<file path="src/rtl/spi_arbiter.sv">
// Round-robin burst controller sharing one byte-level SPI master engine among
// NUM_REQ requesters; chip-select is held for a whole burst, then idled.
module spi_arbiter #(
  parameter int NUM_REQ        = 4,
  parameter int DATA_WIDTH     = 8,
  parameter int LEN_WIDTH      = 4,
  parameter int CS_IDLE_CYCLES = 2
) (
  input  logic                            clk_i,
  input  logic                            reset_i,
  input  logic [NUM_REQ-1:0]              req_i,
  input  logic [NUM_REQ*LEN_WIDTH-1:0]    req_len_i,
  input  logic [NUM_REQ*DATA_WIDTH-1:0]   req_tx_data_i,
  output logic [NUM_REQ-1:0]              grant_o,
  output logic                            tx_ack_o,
  output logic                            rx_valid_o,
  output logic [DATA_WIDTH-1:0]           rx_data_o,
  output logic                            done_o,
  output logic [NUM_REQ-1:0]              cs_n_o,
  output logic                            eng_start_o,
  output logic [DATA_WIDTH-1:0]           eng_tx_data_o,
  input  logic                            eng_done_i,
  input  logic [DATA_WIDTH-1:0]           eng_rx_data_i
);

  localparam int IW = (NUM_REQ > 1) ? $clog2(NUM_REQ) : 1;
  localparam int CW = $clog2(CS_IDLE_CYCLES + 1);

  typedef enum logic [2:0] {IDLE, SETUP, LOAD, WAIT, DONECHK, HOLD} state_e;

  state_e                  state_q, state_d;
  logic [IW-1:0]           idx_q, idx_d, ptr_q, ptr_d;
  logic [LEN_WIDTH-1:0]    rem_q, rem_d;
  logic [CW-1:0]           cnt_q, cnt_d;
  logic [NUM_REQ-1:0]      grant_q, grant_d, cs_n_q, cs_n_d;
  logic                    tx_ack_q, tx_ack_d, eng_start_q, eng_start_d;
  logic                    rx_valid_q, rx_valid_d, done_q, done_d;
  logic [DATA_WIDTH-1:0]   rx_data_q, rx_data_d, eng_tx_data_q, eng_tx_data_d;

  logic [LEN_WIDTH-1:0]    len_a [NUM_REQ];
  logic [DATA_WIDTH-1:0]   txd_a [NUM_REQ];

  for (genvar g = 0; g < NUM_REQ; g++) begin : g_unpack
    assign len_a[g] = req_len_i[g*LEN_WIDTH +: LEN_WIDTH];
    assign txd_a[g] = req_tx_data_i[g*DATA_WIDTH +: DATA_WIDTH];
  end

  // Search starts one past the last winner so the previous owner ranks last.
  logic                    pick_found;
  logic [IW-1:0]           pick_idx, cand;
  logic [NUM_REQ-1:0]      pick_oh;
  logic [LEN_WIDTH-1:0]    pick_len;

  always_comb begin
    pick_found = 1'b0;
    pick_idx   = ptr_q;
    cand       = ptr_q;
    for (int k = 1; k <= NUM_REQ; k++) begin
      cand = IW'((int'(ptr_q) + k) % NUM_REQ);
      if (!pick_found && req_i[cand]) begin
        pick_found = 1'b1;
        pick_idx   = cand;
      end
    end
    pick_oh  = NUM_REQ'(1) << pick_idx;
    pick_len = len_a[pick_idx];
  end

  always_comb begin
    state_d       = state_q;
    idx_d         = idx_q;
    ptr_d         = ptr_q;
    rem_d         = rem_q;
    cnt_d         = cnt_q;
    grant_d       = grant_q;
    cs_n_d        = cs_n_q;
    tx_ack_d      = 1'b0;
    eng_start_d   = 1'b0;
    eng_tx_data_d = eng_tx_data_q;
    rx_valid_d    = 1'b0;
    rx_data_d     = rx_data_q;
    done_d        = 1'b0;
    unique case (state_q)
      IDLE: if (pick_found) begin
        state_d = SETUP;
        idx_d   = pick_idx;
        ptr_d   = pick_idx;
        rem_d   = (pick_len == '0) ? LEN_WIDTH'(1) : pick_len;
        grant_d = pick_oh;
        cs_n_d  = ~pick_oh;
      end
      SETUP: begin
        state_d       = LOAD;
        tx_ack_d      = 1'b1;
        eng_start_d   = 1'b1;
        eng_tx_data_d = txd_a[idx_q];
      end
      LOAD: state_d = WAIT;
      WAIT: if (eng_done_i) begin
        state_d    = DONECHK;
        rx_data_d  = eng_rx_data_i;
        rx_valid_d = 1'b1;
        rem_d      = rem_q - 1'b1;
        done_d     = (rem_q == LEN_WIDTH'(1));
      end
      DONECHK: begin
        if (rem_q != '0) begin
          state_d       = LOAD;
          tx_ack_d      = 1'b1;
          eng_start_d   = 1'b1;
          eng_tx_data_d = txd_a[idx_q];
        end else begin
          state_d = HOLD;
          grant_d = '0;
          cs_n_d  = '1;
          cnt_d   = '0;
        end
      end
      HOLD: begin
        if (cnt_q == CW'(CS_IDLE_CYCLES - 1)) state_d = IDLE;
        else                                  cnt_d   = cnt_q + 1'b1;
      end
      default: state_d = IDLE;
    endcase
  end

  always_ff @(posedge clk_i) begin
    if (reset_i) begin
      state_q       <= IDLE;
      idx_q         <= '0;
      ptr_q         <= IW'(NUM_REQ - 1);
      rem_q         <= '0;
      cnt_q         <= '0;
      grant_q       <= '0;
      cs_n_q        <= '1;
      tx_ack_q      <= 1'b0;
      eng_start_q   <= 1'b0;
      eng_tx_data_q <= '0;
      rx_valid_q    <= 1'b0;
      rx_data_q     <= '0;
      done_q        <= 1'b0;
    end else begin
      state_q       <= state_d;
      idx_q         <= idx_d;
      ptr_q         <= ptr_d;
      rem_q         <= rem_d;
      cnt_q         <= cnt_d;
      grant_q       <= grant_d;
      cs_n_q        <= cs_n_d;
      tx_ack_q      <= tx_ack_d;
      eng_start_q   <= eng_start_d;
      eng_tx_data_q <= eng_tx_data_d;
      rx_valid_q    <= rx_valid_d;
      rx_data_q     <= rx_data_d;
      done_q        <= done_d;
    end
  end

  assign grant_o       = grant_q;
  assign cs_n_o        = cs_n_q;
  assign tx_ack_o      = tx_ack_q;
  assign eng_start_o   = eng_start_q;
  assign eng_tx_data_o = eng_tx_data_q;
  assign rx_valid_o    = rx_valid_q;
  assign rx_data_o     = rx_data_q;
  assign done_o        = done_q;

endmodule
</file>
<file path="config.mk">
export PLATFORM = ihp-sg13g2
export DESIGN_NAME = spi_arbiter
export DESIGN_NICKNAME = d
export VERILOG_FILES = /design/src/rtl/spi_arbiter.sv
export SDC_FILE = /design/constraint.sdc
export NUM_CORES = 1
export LEC_CHECK = 0
export BUFFER_PORTS_ARGS = -buffer_cell sg13g2_buf_4
export CORE_ASPECT_RATIO = 0.9
export CORE_UTILIZATION = 55
export CTS_CLUSTER_SIZE = 7
export DETAILED_ROUTE_END_ITERATION = 10
export GPL_TIMING_DRIVEN = 0
export PLACE_DENSITY = 0.95
export SLEW_MARGIN = 15
export SYNTH_ARGS = -nofsm -noshare
export SYNTH_HDL_FRONTEND = slang
export SYNTH_SLANG_ARGS = --single-unit
</file>
<file path="constraint.sdc">
create_clock -name clk_i -period 2 [get_ports clk_i]
set_clock_uncertainty 0.1 [all_clocks]
set_input_delay 0.2 -clock clk_i [delete_from_list [all_inputs] [get_ports clk_i]]
set_output_delay 0.2 -clock clk_i [all_outputs]
set_load 0.01 [all_outputs]
</file>
==> flow_metrics.tcl, run 1 <==
set metrics [dict create \
    power.leakage_nw 150 \
    fin_crit_ns 1.63 \
    period_share 0.815 \
    status "complete, no violations" \
    maxCapViolCount 0 \
    die_h_um 120 \
    hold_buffers 0 \
    hold_violations 0 \
    cts_made_buffers 9 \
    io_pins 91 \
    nets 495 \
    coreArea_sq_um 7820 \
    ys_ff_latch 40 \
    p_per_area_nw_per_um2 333 \
    antenna_found_initial 0 \
    syn_avg_cell_area_sq_um 16.0 \
    ys.flop_type "dfrbpq_1" \
    fin_tns_setup_ns 0 \
    n_antenna_cell 0 \
    synth_cells 278 \
    synth_cell_type_count 35 \
    die-area_sq_um 15600 \
    worst_pin_slew_ns 0.367 \
    rsz0062_at_grt "no" \
    ctsResizeCount 0 \
    hpwl_mm 9.15 \
    tap_cells 0 \
    crit_fanout 8 \
    drtIter0Drc 263 \
    maxSlewViolCount 0 \
    yosys.area.top_type "dfrbpq_1" \
    route.detailed.drc 0 \
    routed_wl_mm 11.0 \
    synth_area_leaders "dfrbpq_1 (44%), nand2_1 (8.0%), a21oi_1 (8.0%)" \
    clockBufferDepth 2 \
    max_slew_margin 0.854 \
    cp-end-kind "flop" \
    synth_area_sq_um 4450 \
    metal2Wirelength_mm 5.98 \
    grt_remaining_overflow 0 \
    grt_use_total 0.0997 \
    rows 22 \
    fill_cells 310 \
    holdWs_ns 0.0430 \
    path_class "reg -> reg" \
    peakVddDrop_mv 3.02 \
    yosysSeqAreaShare 0.440 \
    worstPathRequired_ns 2.00 \
    clk_pin_slew_ns 0.04 \
    clock.fmax_ghz 0.614 \
    grt_max_degree 9 \
    post-cts-setup-buffers 0 \
    ant_nets 0 \
    synth_top_area_share 0.440 \
    area_delta_synth_final_pct 40.9 \
    initial_core_util 0.569 \
    portBuffers 90 \
    wl_metal4_um 703 \
    grt_pass1_vias 2551 \
    cts.sinks 40 \
    cts.htree.levels 3 \
    tritoncts "done" \
    wl_per_cell_um 25.6 \
    routed-wl-metal3_mm 4.31 \
    via_count 2518 \
    chipWidth_um 130 \
    crit_arrival_ns 1.63 \
    setup_violations 0 \
    grt_first_pass_wirelength_mm 17.3 \
    insertion_delay_ns 0.23 \
    yosysWarnings 1 \
    gp_congestion 0.550 \
    drive_above_1_share 0.291 \
    drv_fanout 0 \
    root_buffer "buf_4" \
    vias_per_cell 5.86 \
    hold_path.class "in -> reg" \
    firstDrtPassIters 4 \
    start_kind "flop" \
]
## metal layers
layer / global-route usage / share of wire
Metal5: 0 / 0
Metal2: 0.287 / 0.54
Metal4: 0.000629 / 0.064
Metal3: 0.135 / 0.39
## flip-flops by register name, summed over array words and instances (netlist names)
name and count:
cnt_q 2, idx_q 2, eng_start_o 1, done_o 1, rx_data_o 8, ptr_q 2
state_q 3, rem_q 4, cs_n_o 4, rx_valid_o 1, grant_o 4, eng_tx_data_o 8
## power breakdown
group          internal [mW]  switching (mW)
clock network          0.165           0.173
registers               1.16          0.0386
logic                  0.292           0.256
## cell type report
cell class | instances | area [sq um] | area share
multi-input cells | 211 | 2240 | 0.357
clock buffers | 9 | 131 | 0.0208
repair buffers | 104 | 1410 | 0.225
tie cells | 40 | 290 | 0.0463
inverters | 9 | 49.0 | 0.00781
plain buffers | 17 | 192 | 0.0307
flip-flops and latches | 40 | 1960 | 0.312
## per-stage QoR
stage | setup WS (ns) | std cells | cell area, sq um | power [mW] | utilization
floorplan | 0.743 | 317 | 4730 | 1.54 | -
global placement | 0.619 | 407 | 6040 | 1.72 | 0.772
detailed placement | 0.371 | 421 | 6140 | 1.75 | 0.785
CTS | 0.394 | 430 | 6270 | 2.09 | 0.801
global route | 0.283 | 430 | 6270 | 2.18 | 0.801
finish | 0.370 | 430 | 6270 | 2.09 | 0.801
## worst max-delay path, cell delays in order, from the launching register on
cell      delay [ns]
dfrbpq_1        0.27
nand2b_1        0.11
buf_4           0.09
buf_1           0.16
a21o_1          0.16
and3_2          0.19
mux2_1          0.20
or2_2           0.14
a21oi_1         0.06
## cell families after synthesis
kind of cell,share of synthesized area
compound gates,0.162
flops,0.440
buf+inv,0.0542
mux,0.0812
other cells,0.00163
simple gates,0.261
## cell usage in the layout, fill, tap and decap left out
master / count
and2_1: 7
and3_1: 2
a22oi_1: 4
nand4_1: 3
nor3_2: 2
a21oi_2: 2
a21oi_1: 39
a21o_1: 4
or4_2: 3
buf_4: 103
nand3_1: 7
nor4_1: 4
o21ai_1: 22
nand3b_1: 2
buf_2: 4
tiehi: 40
or2_1: 4
nor2b_2: 1
nand2_1: 49
nand2b_1: 15
nor3_1: 1
and4_2: 4
buf_8: 2
and3_2: 1
nor4_2: 1
dfrbpq_1: 40
a221oi_1: 3
mux2_1: 1
or3_2: 1
or2_2: 1
nor2b_1: 6
nor2_1: 13
buf_1: 21
mux4_1: 9
inv_1: 9
## path summary, 6_finish.rpt
| path | slack, ns | start | cells after the start | to |
|---|---|---|---|---|
| max | 0.37 | ptr_q[0] | 8 | rem_q[2] |
| min | 0.04 | eng_rx_data_i[0] | 3 | rx_data_o[0] |
| max reg2reg | 0.37 | ptr_q[0] | 8 | rem_q[2] |
| min reg2reg | 0.20 | cnt_q[1] | 2 | cnt_q[1] |
## synthesized netlist by cell type (3+ instances only)
cell type  instances
and2_1             7
nand2b_1          15
nor2_1            13
dfrbpq_1          40
nand4_1            3
inv_1              9
a22oi_1            4
mux4_1             9
a21oi_1           39
a21o_1             4
and4_2             4
buf_1              7
a221oi_1           3
nand2_1           49
o21ai_1           22
nor2b_1            6
or2_1              4
nor4_1             4
buf_2              4
nand3_1            7
buf_4              4
or4_2              3
Note: power is estimated with default switching activity, not from simulation.
==> run 2, diff against run 1 <==
Settings changed: CORE_UTILIZATION 55 to 47, PLACE_DENSITY 0.95 to 0.89.
Clock period 2 ns to 1.4 ns, I/O delays scaled along.
==> flow_metrics.tcl, run 2 (same netlist as run 1, synthesis figures left out) <==
set metrics [dict create \
    holdCritStartpoint "eng_done_i" \
    die-area_sq_um 17500 \
    drive_above_1_share 0.311 \
    maxSlewViolCount 0 \
    vias_per_cell 5.73 \
    wl_per_cell_um 24.9 \
    cts.sinks 40 \
    layout_commonest_cell "buf_4" \
    grt_max_degree 9 \
    firstDrtPassIters 4 \
    route.detailed.drc 0 \
    grt_first_pass_wirelength_mm 17.1 \
    ant_nets 0 \
    worstPathRequired_ns 1.40 \
    p_switching_uw 695 \
    hpwl_mm 9.20 \
    internal_power_mw 2.39 \
    max_slew_margin 0.853 \
    crit_path_start "ptr_q[0]" \
    antenna_found_initial 0 \
    drtIter0Drc 188 \
    clockBufferDepth 2 \
    crit_arrival_ns 1.40 \
    swShare 0.225 \
    tritoncts "done" \
    path_class "reg -> reg" \
    maxCapViolCount 0 \
    grt_remaining_overflow 0 \
    initial_core_util 0.480 \
    n_antenna_cell 0 \
    chipWidth_um 138 \
    fin_tns_setup_ns 0 \
    hold_violations 0 \
    setup_violations 0 \
    drv_fanout 0 \
    tap_cells 0 \
    fin_crit_ns 1.40 \
    cts.htree.levels 3 \
    clk_pin_slew_ns 0.04 \
    period_share 0.998 \
    grt_pass1_vias 2591 \
    coreArea_sq_um 9280 \
    area_delta_synth_final_pct 50.1 \
    dp.cells 421 \
    place_area_sq_um 6140 \
    die_h_um 127 \
    nets 525 \
    cts_made_buffers 9 \
    power.leakage_nw 215 \
    finalPower_mw 3.08 \
    gp_congestion 0.568 \
    fill_cells 433 \
    insertion_delay_ns 0.23 \
    via_count 2635 \
    io_pins 91 \
    rsz0062_at_grt "yes" \
    routed_wl_mm 11.4 \
    reg2reg_from "ptr_q[0]" \
    fin_cells 460 \
    hold_path.class "in -> reg" \
    p_per_area_nw_per_um2 462 \
    pwr-share-comb 0.285 \
    grt_use_total 0.0880 \
    final_cell_mix "buf_4 (105), nand2_1 (48), tiehi (40)" \
    cp-end-kind "flop" \
    stdcell_area_sq_um 6680 \
    portBuffers 90 \
    seqPwrFrac 0.558 \
    rows 24 \
    power.share.clock 0.157 \
    start_kind "flop" \
    root_buffer "buf_4" \
    crit_fanout 8 \
    status "complete, no violations" \
    clock.fmax_ghz 0.716 \
    peakVddDrop_mv 5.89 \
    worst_pin_slew_ns 0.368 \
]
run 2: cell types whose count changed in the layout (fill, tap and decap cells not counted), sizes merged:
cell | before | now
buf | 130 | 151
dlygate4sd3 | 0 | 9
run 2: cell type report:
class,instances,area [sq um],share of cell area
timing repair buffer,134,1750,0.262
tie,40,290,0.0435
sequential,40,1960,0.294
inverter,9,50.8,0.00761
clock buffer,9,131,0.0196
multi-input combinational,211,2280,0.341
buffer,17,216,0.0323
run 2: path summary, 6_finish.rpt:
check                                     to  slack, ns  depth (start not counted)
worst min register to register  rx_data_o[3]       0.21                          2
worst max-delay path                rem_q[1]      0.002                          9
worst min-delay path              state_q[0]       0.08                          4
worst max register to register      rem_q[1]      0.002                          9
run 2: timing repair:
item / 4_1_cts / 5_1_grt
hold buffers: 9 / 0
hold endpoints to repair: 9 / 0
setup buffers: 5 / 16
endpoints found under the setup margin: 27 / 25
resized for setup: 12 / 14
pin swaps: 5 / 10
run 2: power groups by stage:
stage | registers (mW) | clock network (mW) | logic [mW]
CTS | 1.72 | 0.498 | 0.817
finish | 1.72 | 0.486 | 0.877
detailed placement | 1.74 | 0 | 0.770
global placement | 1.73 | 0 | 0.725
floorplan | 1.73 | 0 | 0.468
global route | 1.73 | 0.538 | 0.950
run 2: critical path, stage by stage (launching register included):
cell and delay, ns:
dfrbpq_2 0.21, nand2b_1 0.08, buf_4 0.10, buf_8 0.08
a21o_1 0.11, nand3_1 0.10, buf_8 0.12, mux4_1 0.22
nand2_2 0.07, a21oi_2 0.07
run 2: per-stage QoR:
step | setup WS [ns] | hold WS [ns] | utilization
6_report | 0.00239 | 0.0776 | 0.720
5_1_grt | -0.0728 | 0.0748 | 0.720
4_1_cts | -0.000535 | 0.0691 | 0.701
3_5_place_dp | -0.225 | 0.196 | 0.662
3_3_place_gp | 0.0255 | 0.181 | 0.651
2_1_floorplan | 0.143 | 0.104 | -
run 2: routing by layer:
metal,routed length (um),GRT usage,vias to the layer above
Metal4,608,0.00276,0
Metal2,6210,0.238,1179
Metal5,0,0,-
Metal3,4620,0.128,106
Metal1,-,-,1350
